This design was run with a modified .lib file in place of the original IHP SG13G2 PDK's. Gate delays, capacitances and power were changed (see the excerpt below), so these are not the results of the original IHP SG13G2. The PDK's .lef, .gds and wire RC files are unchanged.

**src/rtl/fetch_sequencer_pkg.sv**
```systemverilog
// Shared definitions for the fetch sequencer: FSM state type, the halt
// instruction encoding and default widths.
package fetch_sequencer_pkg;

    typedef enum logic [1:0] {
        IDLE = 2'd0,
        RUN  = 2'd1,
        DONE = 2'd2
    } fetch_state_t;

    // Instruction word the decoder reports through Ack.
    localparam logic [8:0] HALT_WORD = 9'h1FF;

    localparam int unsigned PC_W_DEFAULT  = 10;
    localparam int unsigned CNT_W_DEFAULT = 16;

endpackage : fetch_sequencer_pkg

```
**src/rtl/fetch_sequencer_next_pc.sv**
```systemverilog
// Next-PC selection for a running program: hold on halt, jump on a taken
// branch, otherwise step to the following ROM word (wrapping at the top).
module next_pc_logic
    import fetch_sequencer_pkg::*;
#(
    parameter int unsigned PC_W = PC_W_DEFAULT
) (
    input  logic [PC_W-1:0] pc,
    input  logic            ack,
    input  logic            branch_en,
    input  logic            cond_flag,
    input  logic [PC_W-1:0] target,
    output logic [PC_W-1:0] next_pc
);

    // Priority mux: halt, then taken branch, then sequential increment.
    always_comb begin
        next_pc = pc + PC_W'(1);
        if (ack) begin
            next_pc = pc;
        end else if (branch_en && cond_flag) begin
            next_pc = target;
        end
    end

endmodule : next_pc_logic

```
**src/rtl/fetch_sequencer.sv**
```systemverilog
// Instruction fetch/sequencing unit. Owns the program counter, the
// compare condition flag and the IDLE/RUN/DONE program FSM.
// Optional feature: define FETCH_CYCLE_COUNT_EN to add the CycleCnt
// output, a saturating count of RUN cycles since the last accepted Start.
module fetch_sequencer
    import fetch_sequencer_pkg::*;
#(
    parameter int unsigned PC_W  = PC_W_DEFAULT,
    parameter int unsigned CNT_W = CNT_W_DEFAULT
) (
    input  logic            Clk,
    input  logic            Reset,
    input  logic            Start,
    input  logic [PC_W-1:0] StartAddr,
    input  logic            BranchEn,
    input  logic            SetInst,
    input  logic            CondIn,
    input  logic [PC_W-1:0] Target,
    input  logic            Ack,
    output logic [PC_W-1:0] ProgCtr,
    output logic            RunEn,
    output logic            Done
`ifdef FETCH_CYCLE_COUNT_EN
    ,
    output logic [CNT_W-1:0] CycleCnt
`endif
);

    if (PC_W < 1) begin : g_bad_pc_w
        $error("fetch_sequencer: PC_W must be at least 1");
    end
    if (CNT_W < 1) begin : g_bad_cnt_w
        $error("fetch_sequencer: CNT_W must be at least 1");
    end

    fetch_state_t    state, state_nxt;
    logic [PC_W-1:0] pc_nxt;
    logic [PC_W-1:0] pc_run;
    logic            cond_flag, cond_flag_nxt;
    logic            start_accept;

    next_pc_logic #(
        .PC_W(PC_W)
    ) u_next_pc (
        .pc        (ProgCtr),
        .ack       (Ack),
        .branch_en (BranchEn),
        .cond_flag (cond_flag),
        .target    (Target),
        .next_pc   (pc_run)
    );

    // State, PC and condition flag registers; reset overrides everything.
    always_ff @(posedge Clk) begin
        if (Reset) begin
            state     <= IDLE;
            ProgCtr   <= '0;
            cond_flag <= 1'b0;
        end else begin
            state     <= state_nxt;
            ProgCtr   <= pc_nxt;
            cond_flag <= cond_flag_nxt;
        end
    end

    // Next-state, next-PC and flag update for the program FSM.
    always_comb begin
        state_nxt     = state;
        pc_nxt        = ProgCtr;
        cond_flag_nxt = cond_flag;
        start_accept  = 1'b0;
        unique case (state)
            IDLE, DONE: begin
                if (Start) begin
                    start_accept  = 1'b1;
                    state_nxt     = RUN;
                    pc_nxt        = StartAddr;
                    cond_flag_nxt = 1'b0;
                end
            end
            RUN: begin
                // The branch decision inside next_pc_logic sees the
                // pre-edge flag, so a simultaneous SetInst only affects
                // later branches; a halt suppresses the flag update.
                pc_nxt = pc_run;
                if (Ack) begin
                    state_nxt = DONE;
                end else if (SetInst) begin
                    cond_flag_nxt = CondIn;
                end
            end
            default: begin
                state_nxt = IDLE;
            end
        endcase
    end

    // Status outputs decode directly from the state register.
    always_comb begin
        RunEn = (state == RUN);
        Done  = (state == DONE);
    end

`ifdef FETCH_CYCLE_COUNT_EN
    // Saturating RUN-cycle counter, cleared on reset and on program start.
    always_ff @(posedge Clk) begin
        if (Reset || start_accept) begin
            CycleCnt <= '0;
        end else if (state == RUN && CycleCnt != '1) begin
            CycleCnt <= CycleCnt + CNT_W'(1);
        end
    end
`endif

endmodule : fetch_sequencer
```
**config.mk**
```make
export PLATFORM = ihp-sg13g2
export DESIGN_NAME = fetch_sequencer
export DESIGN_NICKNAME = d
export VERILOG_FILES = /design/src/rtl/fetch_sequencer_pkg.sv /design/src/rtl/fetch_sequencer_next_pc.sv /design/src/rtl/fetch_sequencer.sv
export SDC_FILE = /design/constraint.sdc
export NUM_CORES = 1
export LEC_CHECK = 0
export BUFFER_PORTS_ARGS = -buffer_cell sg13g2_buf_2
export CORE_AREA = 30 30 93 96
export DETAILED_ROUTE_END_ITERATION = 7
export DIE_AREA = 0 0 123 126
export HOLD_SLACK_MARGIN = 0.12
export LIB_FILES = /design/modified/sg13g2_stdcell_typ_1p20V_25C.lib
export PLACE_DENSITY = 0.75
export SYNTH_ARGS = -nofsm -noshare
export SYNTH_HDL_FRONTEND = slang
export SYNTH_HIERARCHICAL = 1
export SYNTH_SLANG_ARGS = --single-unit
```
**constraint.sdc**
```tcl
create_clock -name Clk -period 1.4 [get_ports Clk]
set_input_delay 0.21 -clock Clk [delete_from_list [all_inputs] [get_ports Clk]]
set_output_delay 0.21 -clock Clk [all_outputs]
set_load 0.02 [all_outputs]
```
**ihp-sg13g2_excerpts/config.mk**
```make
# From ihp-sg13g2/config.mk (excerpt)
# A value set with ?= is a default, which the design's own settings replace.
export DONT_USE_CELLS += \
sg13g2_lgcp_1 \
sg13g2_sighold \
sg13g2_slgcp_1 \
sg13g2_dfrbp_2
export IO_PLACER_V ?= Metal2
export IO_PLACER_H ?= Metal3
export MIN_ROUTING_LAYER    ?= Metal2
export MAX_ROUTING_LAYER    ?= Metal5
```
**ihp-sg13g2_excerpts/tech.lef**
```lef
# From ihp-sg13g2/lef/sg13g2_tech.lef (excerpt)
LAYER Metal2
  TYPE ROUTING ;
  DIRECTION VERTICAL ;
  PITCH 0.48 ;
  WIDTH 0.20 ;
END Metal2
LAYER Metal3
  TYPE ROUTING ;
  DIRECTION HORIZONTAL ;
  PITCH 0.42 ;
  WIDTH 0.20 ;
END Metal3
LAYER Metal4
  TYPE ROUTING ;
  DIRECTION VERTICAL ;
  PITCH 0.48 ;
  WIDTH 0.20 ;
END Metal4
LAYER Metal5
  TYPE ROUTING ;
  DIRECTION HORIZONTAL ;
  PITCH 0.42 ;
  WIDTH 0.20 ;
END Metal5
# From ihp-sg13g2/lef/sg13g2_stdcell.lef (excerpt)
SITE CoreSite
  CLASS CORE ;
  SIZE 0.48 BY 3.78 ;
END CoreSite
```
**ihp-sg13g2_excerpts/setRC.tcl**
```tcl
# From ihp-sg13g2/setRC.tcl (excerpt)
# Resistance in kohm and capacitance in pF, per um of wire. Final timing uses extracted values instead.
set_layer_rc -layer Metal2 -resistance 2.53519E-03 -capacitance 1.69121E-04
set_layer_rc -layer Metal3 -resistance 1.54329E-03 -capacitance 1.82832E-04
set_layer_rc -layer Metal4 -resistance 6.31424E-04 -capacitance 1.66454E-04
set_layer_rc -layer Metal5 -resistance 6.84051E-04 -capacitance 8.57431E-05
set_wire_rc -signal -resistance 2.07259E-03 -capacitance 1.73072E-04
set_wire_rc -clock -resistance 2.48603E-03 -capacitance 1.44812E-04
```
**ihp-sg13g2_excerpts/modified/cells.lib**
```liberty
/* modified .lib (not the original values) */
/* An excerpt, not the whole library; the values are the modified ones that the flow read. Cells:
   for some kinds of gate, the type with the most instances after synthesis of run 1. Some cells of
   the worst setup path after layout of run 1 are included. Delay tables are given for some arcs of
   that path, cut to the rows and columns near its slews and loads. Further tables are examples,
   with their first few index points only. Everything else is left out. */
/* /design/modified/sg13g2_stdcell_typ_1p20V_25C.lib (modified) */
library (sg13g2_stdcell_typ_1p20V_25C) {
  delay_model : table_lookup;
  capacitive_load_unit (1,pf);
  leakage_power_unit : "1pW";
  time_unit : "1ns";
  voltage_unit : "1V";
  nom_voltage : 1.2;
  power_lut_template (POWER_7x7ds1) {
    variable_1 : input_transition_time;
    variable_2 : total_output_net_capacitance;
  }
  lu_table_template (TIMING_DELAY_7x7ds1) {
    variable_1 : input_net_transition;
    variable_2 : total_output_net_capacitance;
  }
  power_lut_template (passive_POWER_7x1ds1) {
    variable_1 : input_transition_time;
  }
  cell (sg13g2_a21oi_1) {
    area : 9.072;
    cell_leakage_power : 82.4234;
    pin (Y) {
      direction : "output";
      function : "!((A1*A2)+B1)";
      timing () {
        related_pin : "A2";
        timing_sense : negative_unate;
        timing_type : combinational;
        cell_rise (TIMING_DELAY_7x7ds1) {
          index_1 ("0.0186, 0.0966");
          index_2 ("0.001, 0.0234, 0.039");
          values ( \
            "0.0324178, 0.110006, 0.163311", \
            "0.0490435, 0.129586, 0.182974" \
          );
        }
      }
    }
    pin (A1) {
      direction : "input";
      capacitance : 0.00271253;
    }
    pin (A2) {
      direction : "input";
      capacitance : 0.00274454;
    }
    pin (B1) {
      direction : "input";
      capacitance : 0.00259046;
    }
  }
  cell (sg13g2_and2_1) {
    area : 9.072;
    cell_leakage_power : 94.9509;
    pin (X) {
      direction : "output";
      function : "(A*B)";
    }
    pin (A) {
      direction : "input";
      capacitance : 0.00259341;
    }
    pin (B) {
      direction : "input";
      capacitance : 0.00258684;
    }
  }
  cell (sg13g2_and4_1) {
    area : 14.5152;
    pin (X) {
      direction : "output";
      function : "(A*B*C*D)";
      timing () {
        related_pin : "B";
        timing_sense : positive_unate;
        timing_type : combinational;
        cell_rise (TIMING_DELAY_7x7ds1) {
          index_1 ("0.0966, 0.174");
          index_2 ("0.0234, 0.039, 0.0648");
          values ( \
            "0.127489, 0.151571, 0.190047", \
            "0.140726, 0.164906, 0.203466" \
          );
        }
      }
    }
    pin (A) {
      direction : "input";
      capacitance : 0.00241717;
    }
    pin (B) {
      direction : "input";
      capacitance : 0.00254571;
    }
    pin (C) {
      direction : "input";
      capacitance : 0.00254101;
    }
    pin (D) {
      direction : "input";
      capacitance : 0.00254913;
    }
  }
  cell (sg13g2_buf_1) {
    area : 7.2576;
    cell_leakage_power : 51.849;
    pin (X) {
      direction : "output";
      function : "A";
      timing () {
        related_pin : "A";
        timing_sense : positive_unate;
        timing_type : combinational;
        cell_rise (TIMING_DELAY_7x7ds1) {
          index_1 ("0.0186, 0.0966, 0.174");
          index_2 ("0.001, 0.0234");
          values ( \
            "0.0422458, 0.0980178", \
            "0.0705282, 0.126844", \
            "0.0882198, 0.145162" \
          );
        }
      }
    }
    pin (A) {
      direction : "input";
      capacitance : 0.00181071;
    }
  }
  cell (sg13g2_dfrbpq_1) {
    area : 48.9888;
    cell_leakage_power : 224.627;
    pin (Q) {
      direction : "output";
      function : "IQ";
      timing () {
        related_pin : "CLK";
        timing_sense : non_unate;
        timing_type : rising_edge;
        cell_rise (TIMING_DELAY_7x7ds1) {
          index_1 ("0.0186, 0.0966");
          index_2 ("0.0234, 0.039");
          values ( \
            "0.172814, 0.2066", \
            "0.202568, 0.236445" \
          );
        }
      }
    }
    pin (CLK) {
      direction : "input";
      capacitance : 0.00199417;
      internal_power () {
        rise_power (passive_POWER_7x1ds1) {
          index_1 ("0.0186, 0.0966");
          values ( \
            "0.0141399, 0.0136454" \
          );
        }
      }
    }
    pin (D) {
      direction : "input";
      capacitance : 0.00102213;
    }
    pin (RESET_B) {
      direction : "input";
      capacitance : 0.0036624;
    }
    ff (IQ,IQN) {
      clear : "RESET_B'";
      clocked_on : "CLK";
      next_state : "D";
    }
  }
  cell (sg13g2_inv_1) {
    area : 5.4432;
    cell_leakage_power : 43.4722;
    pin (Y) {
      direction : "output";
      function : "!(A)";
      timing () {
        related_pin : "A";
        timing_sense : negative_unate;
        timing_type : combinational;
        cell_fall (TIMING_DELAY_7x7ds1) {
          index_1 ("0.0186, 0.0966");
          index_2 ("0.001, 0.0234");
          values ( \
            "0.00954422, 0.0346311", \
            "0.0190484, 0.056568" \
          );
        }
      }
      internal_power () {
        related_pin : "A";
        rise_power (POWER_7x7ds1) {
          index_1 ("0.0186, 0.0966");
          index_2 ("0.001, 0.0234");
          values ( \
            "0.00171576, 0.00220636", \
            "0.00171525, 0.00193326" \
          );
        }
      }
    }
    pin (A) {
      direction : "input";
      capacitance : 0.00266673;
    }
  }
  cell (sg13g2_mux2_2) {
    area : 19.9584;
    cell_leakage_power : 272.177;
    pin (X) {
      direction : "output";
      function : "(!S*A0)+(S*A1)";
      timing () {
        related_pin : "A1";
        timing_sense : positive_unate;
        timing_type : combinational;
        cell_fall (TIMING_DELAY_7x7ds1) {
          index_1 ("0.0186, 0.0966, 0.174");
          index_2 ("0.001, 0.0468");
          values ( \
            "0.0807969, 0.141871", \
            "0.103707, 0.165022", \
            "0.122832, 0.185546" \
          );
        }
      }
    }
    pin (A0) {
      direction : "input";
      capacitance : 0.0027998;
    }
    pin (A1) {
      direction : "input";
      capacitance : 0.00290402;
    }
    pin (S) {
      direction : "input";
      capacitance : 0.0050926;
    }
  }
  cell (sg13g2_nand3_1) {
    area : 9.072;
    cell_leakage_power : 70.6197;
    pin (Y) {
      direction : "output";
      function : "!(A*B*C)";
      timing () {
        related_pin : "B";
        timing_sense : negative_unate;
        timing_type : combinational;
        cell_rise (TIMING_DELAY_7x7ds1) {
          index_1 ("0.0186, 0.0966, 0.174");
          index_2 ("0.001, 0.0234");
          values ( \
            "0.0171316, 0.0539953", \
            "0.0330873, 0.0791253", \
            "0.0418356, 0.0994149" \
          );
        }
      }
    }
    pin (A) {
      direction : "input";
      capacitance : 0.00233261;
    }
    pin (B) {
      direction : "input";
      capacitance : 0.00243769;
    }
    pin (C) {
      direction : "input";
      capacitance : 0.00241313;
    }
  }
  cell (sg13g2_nor2b_1) {
    area : 9.072;
    cell_leakage_power : 80.76;
    pin (Y) {
      direction : "output";
      function : "!(A+!B_N)";
      timing () {
        related_pin : "A";
        timing_sense : negative_unate;
        timing_type : combinational;
        cell_rise (TIMING_DELAY_7x7ds1) {
          index_1 ("0.0186, 0.0966");
          index_2 ("0.001, 0.0234, 0.039");
          values ( \
            "0.0201335, 0.0958102, 0.147206", \
            "0.0332048, 0.115915, 0.167377" \
          );
        }
      }
    }
    pin (A) {
      direction : "input";
      capacitance : 0.00292348;
    }
    pin (B_N) {
      direction : "input";
      capacitance : 0.00226593;
    }
  }
  cell (sg13g2_o21ai_1) {
    area : 9.072;
    cell_leakage_power : 77.2504;
    pin (Y) {
      direction : "output";
      function : "!((A1+A2)*B1)";
      timing () {
        related_pin : "A1";
        timing_sense : negative_unate;
        timing_type : combinational;
        cell_rise (TIMING_DELAY_7x7ds1) {
          index_1 ("0.0186, 0.0966");
          index_2 ("0.001, 0.0234");
          values ( \
            "0.043447, 0.145358", \
            "0.0619764, 0.166421" \
          );
        }
      }
      internal_power () {
        related_pin : "B1";
        rise_power (POWER_7x7ds1) {
          index_1 ("0.0186, 0.0966");
          index_2 ("0.001, 0.0234");
          values ( \
            "0.001519, 0.00197964", \
            "0.00138144, 0.00176794" \
          );
        }
      }
    }
    pin (A1) {
      direction : "input";
      capacitance : 0.0028321;
    }
    pin (A2) {
      direction : "input";
      capacitance : 0.0028061;
    }
    pin (B1) {
      direction : "input";
      capacitance : 0.00269609;
    }
  }
  cell (sg13g2_or4_1) {
    area : 14.5152;
    cell_leakage_power : 62.0545;
    pin (X) {
      direction : "output";
      function : "(A+B+C+D)";
      timing () {
        related_pin : "C";
        timing_sense : positive_unate;
        timing_type : combinational;
        cell_fall (TIMING_DELAY_7x7ds1) {
          index_1 ("0.0186, 0.0966");
          index_2 ("0.001, 0.0234");
          values ( \
            "0.136315, 0.207359", \
            "0.157329, 0.228897" \
          );
        }
      }
    }
    pin (A) {
      direction : "input";
      capacitance : 0.00181149;
    }
    pin (B) {
      direction : "input";
      capacitance : 0.001748;
    }
    pin (C) {
      direction : "input";
      capacitance : 0.00172507;
    }
    pin (D) {
      direction : "input";
      capacitance : 0.0016676;
    }
  }
  cell (sg13g2_tiehi) {
    area : 7.2576;
    cell_leakage_power : 34.259;
    pin (L_HI) {
      direction : "output";
      function : "1";
    }
  }
}
```
The following results are with the modified .lib, not the original.
# Use of the excerpt's cells after synthesis of run 1
# synth_cell_usage
cell	count	area_um2
inv_1	28	152.4
o21ai_1	24	217.7
dfrbpq_1	13	636.9
a21oi_1	11	99.8
nand3_1	8	72.6
buf_1	6	43.5
mux2_2	5	99.8
and2_1	3	27.2
nor2b_1	3	27.2
and4_1	1	14.5
or4_1	1	14.5
tiehi	1	7.3
types not in the excerpt (15)	44	533.1
all cells	148	1946.5

# Slew, load and delay along the final worst setup path of run 1
# Loads are pin plus wire capacitance. Wire resistance can move a delay away from a plain table lookup.
# layout_path_start
kind	register to register
launch_clk_at_ns	0.1421
# layout_arcs
cell	pins	edges	input_wire_delay_ns	input_slew_ns	load_cap_pF	arc_delay_ns	out_arrival_ns
dfrbpq_1	CLK -> Q	rise -> rise	0.0000	0.0643	0.0344	0.2140	0.3560
and4_1	B -> X	rise -> rise	0.0004	0.1131	0.0270	0.1357	0.4922
nand3_1	B -> Y	rise -> fall	0.0003	0.0674	0.0099	0.0728	0.5654
or4_1	C -> X	fall -> fall	0.0001	0.0637	0.0027	0.1538	0.7193
nand3_1	B -> Y	fall -> rise	0.0000	0.0334	0.0032	0.0240	0.7433
inv_1	A -> Y	rise -> fall	0.0000	0.0208	0.0034	0.0126	0.7559
mux2_2	A1 -> X	fall -> fall	0.0000	0.0082	0.0045	0.0824	0.8383
a21oi_1	A2 -> Y	fall -> rise	0.0000	0.0266	0.0038	0.0438	0.8822
# layout_capture
t_arrival_ns	0.8822
required_ns	1.4452
setup_slack_ns	0.5630

The following results are with the modified .lib, not the original.
==> results of run 1 <==
worst reg2reg max path: stages (launching register included):
cell,delay [ns]
dfrbpq_1,0.21
and4_1,0.14
nand3_1,0.07
or4_1,0.15
nand3_1,0.02
inv_1,0.01
mux2_2,0.08
a21oi_1,0.04
cell type report:
cell class                 count  share of cell area, %
clock buffer                   4                   1.52
inverter                      28                   6.38
multi-input combinational     97                   44.0
sequential                    13                   26.7
tie                           13                   3.95
timing repair buffer          48                   17.5
placed cells by master (no fill, tap or decap):
master,count
buf_1,10
nand3_1,8
mux2_2,5
nor2b_1,3
buf_2,42
and2_1,3
a22oi_1,9
a21o_1,1
nand2_1,2
o21ai_1,24
nor3_1,3
a21oi_1,11
nor2_1,3
tiehi,13
or4_1,1
dfrbpq_1,13
nand4_1,3
a21oi_2,5
and4_1,1
mux2_1,5
nand2b_1,5
or2_1,1
nor2b_2,1
and3_1,2
nand2b_2,1
inv_1,28
metal layers:
metal | vias to the layer above | wire length [um] | track usage, %
Metal1 | 607 | - | -
Metal2 | 492 | 2630 | 11.2
Metal3 | 37 | 1970 | 5.79
Metal4 | 0 | 195 | 0
Metal5 | - | 0 | 0
metrics by stage:
stage	area [um2]	hold WS (ns)	setup slack, ns	util, %	power, mW
floorplan	2030	0.198	0.604	-	0.843
global placement	2350	0.210	0.545	58.6	0.920
detailed placement	2350	0.225	0.519	58.6	0.926
CTS	2390	0.145	0.567	59.5	1.07
global route	2390	0.142	0.518	59.5	1.10
finish	2390	0.151	0.563	59.5	1.07
how the worst max path moves through the flow:
| stage | from | endpoint | slack [ns] | cells after the start |
|---|---|---|---|---|
| 6_report | ProgCtr[0] | ProgCtr[8] | 0.56 | 7 |
| 5_1_grt | ProgCtr[0] | ProgCtr[8] | 0.52 | 7 |
| 4_1_cts | ProgCtr[0] | ProgCtr[8] | 0.57 | 7 |
| 3_5_place_dp | BranchEn | ProgCtr[0] | 0.52 | 10 |
| 3_3_place_gp | BranchEn | ProgCtr[0] | 0.54 | 10 |
| 2_1_floorplan | ProgCtr[0] | ProgCtr[8] | 0.60 | 8 |
kinds of logic (layout without fill, tap and decap cells):
| kind of cell | count (synthesis) | after routing | share of synthesized area [%] |
|---|---|---|---|
| compound gates | 50 | 50 | 25.7 |
| buf+inv | 37 | 80 | 13.0 |
| other cells | 1 | 13 | 0.373 |
| simple gates | 37 | 37 | 18.5 |
| mux | 10 | 10 | 9.79 |
| flops | 13 | 13 | 32.7 |
registers in the layout, summed over array words and instances (netlist names):
signal     cells
ProgCtr       10
state          2
cond_flag      1
Yosys cell counts (all sizes together):
library cell and n:
nand3 8, nand2b 6, dfrbpq 13, nand2 2, or4 1, nand4 3
mux2 10, a21oi 16, a22oi 9, o21ai 24, tiehi 1, nor2b 4
nor2 3, inv 28, and3 2, and4 1, and2 3, nor3 3
or2 1, a21o 1, buf 9
power by group through the flow:
stage	sequential [mW]	clock (mW)	combinational, mW
after floorplan	0.725	0	0.119
after global placement	0.715	0	0.205
after detailed placement	0.717	0	0.209
after CTS	0.707	0.154	0.210
after global routing	0.709	0.167	0.226
final	0.707	0.149	0.209
==> results.md, run 1 <==
* Hold WC Path Type: in -> reg
* Hold path cells at 2
* Std cell rows at 17
* Worst Skew at 0.00930 ns
* Peak Freq at 1190 MHz
* P_int at 0.876 mW
* Post-CTS setup buffer count at 0
* Post-CTS sizing at 0
* Count of cell types in the netlist at 27
* Die area at 0.0155 mm2
* Clk network pwr share at 13.9%
* Critical path class: reg -> reg
* Critical Path RT at 1.45 ns
* Max-slew violation count at 0
* Pleak at 63.2 nW
* Max Cap Viol at 0
* Pre-antenna DRT Iters at 4
* Psw at 0.189 mW
* Routed vias/inst at 5.60
* Gr usage total at 4.07%
* Post-Place Cells at 199
* Syn-to-layout area delta at 22.6%
* Critical Path Most Common Cell: nand3_1
* Htree depth at 1
* WL per Instance at 23.6 um
* Post-layout net count at 231
* Bufs and invs on worst path at 1
* Clock Latency Late Sink at 0.14 ns
* Grt total ovfl at 0
* FF-to-FF setup slack at 0.56 ns
* Sequential power share at 66.4%
* Global placement routability congestion at 0.526
* Crit-path max FO at 8
* Top post-synthesis cells by area: dfrbpq_1 (33%), o21ai_1 (11%), inv_1 (7.8%), mux2_2 (5.1%), a21oi_1 (5.1%)
* TritonCTS Buffers at 3
* I/O pins at 39
* Routed via count at 1136
* Hold Path Sink: state[0]
* Hold Fails Final Rpt at 0
* Top cell type's share of synthesized area at 32.7%
* Root Driver: buf_2
* Synth Area per Inst at 13.2 um2
* Clk buf depth at 2
* Worst setup EP type: flip-flop
* Area of the multi-input gates at 0.00105 mm2
* Worst slew pin tran at 0.198 ns
* Antenna Cells at 0
* Ratio of cells with drive above 1 in the final layout at 26.6%
* Hpwl dp at 3.91 mm
* Antenna viol nets, final at 0
* Core Region at 0.00401 mm2
* Drt total wl at 4.80 mm
* Sw frac at 17.8%
* YS warnings at 4
* Family with the most delay on the worst path: simple AND/OR/NAND/NOR gates
* Non-Filler Instances at 203
* Max-fanout violation count at 0
* Initial Utilization at 48.6%
* # Taps at 0
* RSZ-0062 raised after global routing: false
* Critical path data arrival time at 0.88 ns
* Synth Instances at 148
* Max_slew headroom at 92.1%
* Synth Register Bits at 13
* Die H at 126 um
* Clk slew on worst S/H paths at 0.06 ns
* CTS tree: built
* P per Cell Area at 446 mW/mm2
* FF+latch area at 637 um2
* Final setup viols at 0
* Post-synth top area cell: dfrbpq_1
* Fill cell count at 248
* CP max-delay cell: dfrbpq_1
* Min-Delay Startpoint: Reset
* Fin crit period at 0.837 ns
* Cell area after synthesis at 0.00195 mm2
* First-pass GRT wire length at 7.08 mm
* Fin crit share at 59.8%
* Initial antenna violation count at 0
* Status: completed
* Die X at 123 um
* Post-CTS Hold Buffers at 0
* Setup Total Neg Slack at 0 ns
* Register area share after synthesis at 32.7%
* Vias in the first global route at 1101
* First DRT Iteration DRCs at 135
* Number of buffers added on ports at 38
* Reg-to-Reg End: ProgCtr[8]
* Gate power share at 19.7%
* Clock sinks at 13
* RR Startpoint: ProgCtr[0]
* Max stage delay on crit path at 0.21 ns
* Drt drc at 0
* Startpoint types: flip-flop
* Worst path cell trace: and4_1, nand3_1, or4_1, nand3_1, inv_1, mux2_2, a21oi_1
* Worst Reg2Reg Path Length in Cells at 7
* Largest net degree at the start of global routing at 9
* Max VDD drop at 0.00232 V
Note: power is estimated with default switching activity, not from simulation.
==> run 2: changes to the inputs <==
- clock period: 1.4 -> 0.83 ns (I/O delays scaled with it)
The following results are with the modified .lib, not the original.
==> run 2 against run 1 <==
Compared with the run above:
- final area up 4.0%
- die area unchanged
- combinational power increased by 88%
- wire length rose by 2.9%
- via count up 3.4%
- register-to-register slack got worse by 0.51 ns
- largest cell class unchanged
- non-clock buffer count increased by 7
- sequential power grew 67%
- critical endpoint unchanged
- clock skew down 0.0018 ns
- power is 71% higher
- first-iteration DRC count is 34% lower
- maximum frequency rose by 7.4%
==> results.md, run 2 (synthesized netlist as in run 1, its figures left out) <==
* # Taps at 0
* Max stage delay on crit path at 0.18 ns
* Clk slew on worst S/H paths at 0.06 ns
* TritonCTS Buffers at 3
* First-pass GRT wire length at 7.44 mm
* Worst slew pin tran at 0.113 ns
* P per Cell Area at 733 mW/mm2
* Ratio of cells with drive above 1 in the final layout at 27.6%
* Vias in the first global route at 1167
* Pleak at 62.9 nW
* Most frequent cells in the layout: buf_2 (46), inv_1 (28), o21ai_1 (24)
* Reg-to-Reg End: ProgCtr[8]
* Max reg flops at 10
* Family with the most delay on the worst path: simple AND/OR/NAND/NOR gates
* Gr usage total at 4.30%
* Die area at 0.0155 mm2
* Hold WC Path Type: in -> reg
* Largest net degree at the start of global routing at 9
* Drt drc at 0
* RSZ-0062 raised after global routing: false
* Min-Delay Startpoint: Start
* Clk buf depth at 2
* Die X at 123 um
* Pre-antenna DRT Iters at 4
* Syn-to-layout area delta at 27.5%
* Top Registers: ProgCtr x10, state x2, cond_flag x1
* Startpoint types: flip-flop
* I/O pins at 39
* Bufs and invs on worst path at 1
* Hold path cells at 4
* Worst path cell trace: and4_1, nand3_1, or4_1, nand3_1, inv_1, mux2_2, a21oi_1
* Max_slew headroom at 95.5%
* Hold Path Sink: state[1]
* Post-CTS setup buffer count at 0
* Routed via count at 1175
* Number of buffers added on ports at 38
* Drt total wl at 4.94 mm
* Final setup viols at 0
* Most common cell after layout, fill and taps aside: buf_2
* Critical Path Most Common Cell: nand3_1
* First DRT Iteration DRCs at 89
* Worst Reg2Reg Path Length in Cells at 7
* Post-CTS Hold Buffers at 3
* Setup Total Neg Slack at 0 ns
* CP max-delay cell: dfrbpq_1
* FF-to-FF setup slack at 0.05 ns
* Initial antenna violation count at 0
* Place WS at 0.0763 ns
* Root Driver: buf_2
* Antenna viol nets, final at 0
* Htree depth at 1
* Initial Utilization at 48.6%
* Max VDD drop at 0.00345 V
* Clock sinks at 13
* Fin crit share at 93.9%
* Worst setup EP type: flip-flop
* Die H at 126 um
* Worst setup margin at 0.0510 ns
* RR Startpoint: ProgCtr[3]
* Critical path data arrival time at 0.83 ns
* Hpwl dp at 4.19 mm
* Clock Latency Late Sink at 0.14 ns
* Max-fanout violation count at 0
* Biggest register: ProgCtr
* Std cell rows at 17
* Core Region at 0.00401 mm2
* Antenna Cells at 0
* Critical Path RT at 0.89 ns
* Routed vias/inst at 5.60
* CTS tree: built
* Fin crit period at 0.779 ns
* Crit-path max FO at 7
* Max-slew violation count at 0
* Post-CTS sizing at 0
* Critical path class: reg -> reg
* Global placement routability congestion at 0.525
* Fill cell count at 228
* Grt total ovfl at 0
* Post-layout net count at 238
* Status: completed
* Fin Hold WS at 0.126 ns
* Peak Freq at 1280 MHz
* Max Cap Viol at 0
* Hold Fails Final Rpt at 0
* Worst Skew at 0.00748 ns
* WL per Instance at 23.5 um
-- run 2: changes by cell type in the layout (fill, tap and decap cells not counted) --
cell | before | now
buf_1 | 10 | 9
buf_2 | 42 | 46
dlygate4sd3_1 | 0 | 4
-- run 2: per-stage QoR --
| stage | total power [mW] | util, % | area, um2 | cells |
|---|---|---|---|---|
| global placement | 1.56 | 59.4 | 2380 | 202 |
| finish | 1.82 | 61.9 | 2480 | 210 |
| global route | 1.88 | 61.9 | 2480 | 210 |
| CTS | 1.82 | 61.5 | 2470 | 209 |
| detailed placement | 1.57 | 59.4 | 2380 | 202 |
| floorplan | 1.42 | - | 2030 | 160 |
-- run 2: how the worst max path moves through the flow --
stage                 endpoint  startpoint  depth (start not counted)  slack [ns]
global placement    ProgCtr[8]  ProgCtr[3]                          7         0.1
finish              ProgCtr[8]  ProgCtr[3]                          7        0.05
detailed placement  ProgCtr[8]  ProgCtr[3]                          7        0.08
CTS                      RunEn    state[0]                          3        0.04
floorplan           ProgCtr[8]  ProgCtr[0]                          8        0.03
global route             RunEn    state[0]                          3       0.003
-- run 2: worst register-to-register path, stage by stage (launching register included) --
cell and delay [ns]:
dfrbpq_1 0.18, and4_1 0.13, nand3_1 0.07, or4_1 0.16, nand3_1 0.02, inv_1 0.01, mux2_2 0.08, a21oi_1 0.04
-- run 2: area by class of cell --
type	count	area [um2]	share of cell area, %
Inverter	28	152	6.14
Clock buffer	4	36.3	1.46
Timing Repair Buffer	55	512	20.6
Multi-Input combinational cell	97	1050	42.3
Tie cell	13	94.3	3.80
Sequential cell	13	637	25.7
-- run 2: power breakdown --
group	total [mW]	switching (mW)	internal [mW]
registers	1.18	0.0278	1.15
clock network	0.246	0.113	0.133
logic	0.393	0.179	0.214
-- run 2: layer usage --
| layer | vias up | share of wire, % | track usage (%) | wire [um] |
|---|---|---|---|---|
| Metal2 | 514 | 57 | 11.9 | 2820 |
| Metal3 | 39 | 40 | 6.08 | 1980 |
| Metal5 | - | 0 | 0 | 0 |
| Metal1 | 622 | - | - | - |
| Metal4 | 0 | 2.8 | 0 | 139 |
==> run 3: changes to the inputs <==
- GPL_TIMING_DRIVEN: unset -> 0
The following results are with the modified .lib, not the original.
==> run 3 against run 2 <==
Compared with the run above:
- global-route usage increased by 0.30 points
- sequential cell count unchanged
- clock skew grew 0.0017 ns
- power rose by 4.0%
- critical endpoint is now ProgCtr[0]
- critical path type is now in -> reg
- wire length up 11%
- utilization rose by 6.6 points
==> results.md, run 3 (synthesized netlist as in run 1, its figures left out) <==
* Status: completed
* Grt total ovfl at 0
* Worst slew pin tran at 0.174 ns
* Clock Latency Late Sink at 0.15 ns
* Die area at 0.0155 mm2
* Ratio of cells with drive above 1 in the final layout at 27.6%
* Hold WC Path Type: in -> reg
* Antenna Cells at 0
* Gate power share at 23.5%
* Fin crit share at 97.2%
* Most frequent cells in the layout: buf_2 (46), inv_1 (28), o21ai_1 (24)
* Hold Fails Final Rpt at 0
* Critical Path RT at 0.89 ns
* Largest net degree at the start of global routing at 9
* Clk slew on worst S/H paths at 0.06 ns
* Worst setup EP type: flip-flop
* Syn-to-layout area delta at 41.0%
* Gr usage total at 4.59%
* Crit-path max FO at 8
* Max-slew violation count at 0
* Clk buf depth at 2
* Cell area after layout at 0.00275 mm2
* Fill cell count at 213
* Die H at 126 um
* Metal4 Routed Length at 280 um
* Most common cell after layout, fill and taps aside: buf_2
* Biggest register: ProgCtr
* Root Driver: buf_2
* Critical path data arrival time at 0.87 ns
* Post-layout net count at 260
* Critical path class: in -> reg
* TritonCTS Buffers at 3
* Max Cap Viol at 0
* Post-Place Cells at 206
* Place WS at 0.00639 ns
* P per Cell Area at 689 mW/mm2
* Number of buffers added on ports at 38
* Pleak at 55.0 nW
* P_int at 1.55 mW
* Global placement routability congestion at 0.525
* Metal2 wire length at 2.99 mm
* Worst Skew at 0.00913 ns
* Die X at 123 um
* Fin crit period at 0.807 ns
* Sequential power share at 63.1%
* WL per Instance at 23.6 um
* Worst setup margin at 0.0232 ns
* Std cell rows at 17
* RSZ-0062 raised after global routing: false
* Initial antenna violation count at 0
* I/O pins at 39
* CTS tree: built
* Routed via count at 1280
* Vias in the first global route at 1218
* First DRT Iteration DRCs at 96
* Max-fanout violation count at 0
* Final setup viols at 0
* # Taps at 0
* Metal3 WL at 2.20 mm
* Max reg flops at 10
* Sw frac at 17.9%
* Setup Total Neg Slack at 0 ns
* Initial Utilization at 48.6%
* Psw at 0.338 mW
* Drt drc at 0
* First-pass GRT wire length at 7.96 mm
* Placed Area at 0.00244 mm2
* Antenna viol nets, final at 0
* Hpwl dp at 4.25 mm
* Core Region at 0.00401 mm2
* Clk network pwr share at 13.4%
* Htree depth at 1
* Max VDD drop at 0.00820 V
* Layout Utilization at 68.5%
* Pre-antenna DRT Iters at 4
* Peak Freq at 1240 MHz
* Clock sinks at 13
* Routed vias/inst at 5.52
* Non-Filler Instances at 232
* Startpoint types: primary input
* Drt total wl at 5.47 mm
* Top Registers: ProgCtr x10, state x2, cond_flag x1
* Max_slew headroom at 93.1%
==> run 3: cell types whose count changed in the layout (fill, tap and decap cells not counted) <==
cell / delta
buf_1: +13
dlygate4sd3_1: +7
dfrbpq_1: -4
dfrbpq_2: +4
buf_8: +2
==> run 3: worst paths after layout <==
kind,start,endpoint,slack [ns],cells past startpoint
max,Reset,ProgCtr[0],0.02,7
min,StartAddr[3],ProgCtr[3],0.13,3
max reg2reg,ProgCtr[2],ProgCtr[8],0.03,8
min reg2reg,cond_flag,cond_flag,0.22,2
==> run 3: repair_timing <==
action / in CTS / in global routing
pin swaps: 0 / 1
hold buffers: 9 / 2
endpoints found under the setup margin: 2 / 5
setup buffers: 1 / 10
hold endpoints to repair: 9 / 2
resized for setup: 3 / 4
==> run 3: worst max-delay path, cell delays in order <==
cell	delay, ns
dlygate4sd3_1	0.30
buf_2	0.07
inv_1	0.03
buf_1	0.09
buf_1	0.16
o21ai_1	0.06
a21oi_2	0.04
==> run 3: final cells by class <==
class,instances,area [um2],share of cell area [%]
multi-input combinational,97,1050,38.3
timing repair buffer,68,668,24.3
sequential,13,644,23.5
inverter,28,152,5.55
buffer,9,99.8,3.64
tie,13,94.3,3.44
clock buffer,4,36.3,1.32
==> run 3: through the flow <==
step	power, mW	hold WS (ns)
6_report	1.89	0.134
4_1_cts	1.87	0.121
3_5_place_dp	1.58	0.209
2_1_floorplan	1.42	0.161
3_3_place_gp	1.56	0.207
5_1_grt	1.97	0.122
==> run 3: power by group through the flow <==
| stage | Clock [mW] | Combinational, mW | Sequential [mW] |
|---|---|---|---|
| after floorplan | 0 | 0.200 | 1.22 |
| after global placement | 0 | 0.356 | 1.21 |
| after detailed placement | 0 | 0.374 | 1.21 |
| after CTS | 0.264 | 0.413 | 1.19 |
| after global routing | 0.291 | 0.481 | 1.19 |
| final | 0.254 | 0.445 | 1.19 |
==> run 3: routing by layer <==
layer	vias up	global-route usage [%]	share of wire, %
Metal3	58	6.66	40
Metal5	-	0	0
Metal1	668	-	-
Metal2	554	12.5	55
Metal4	0	0	5.1
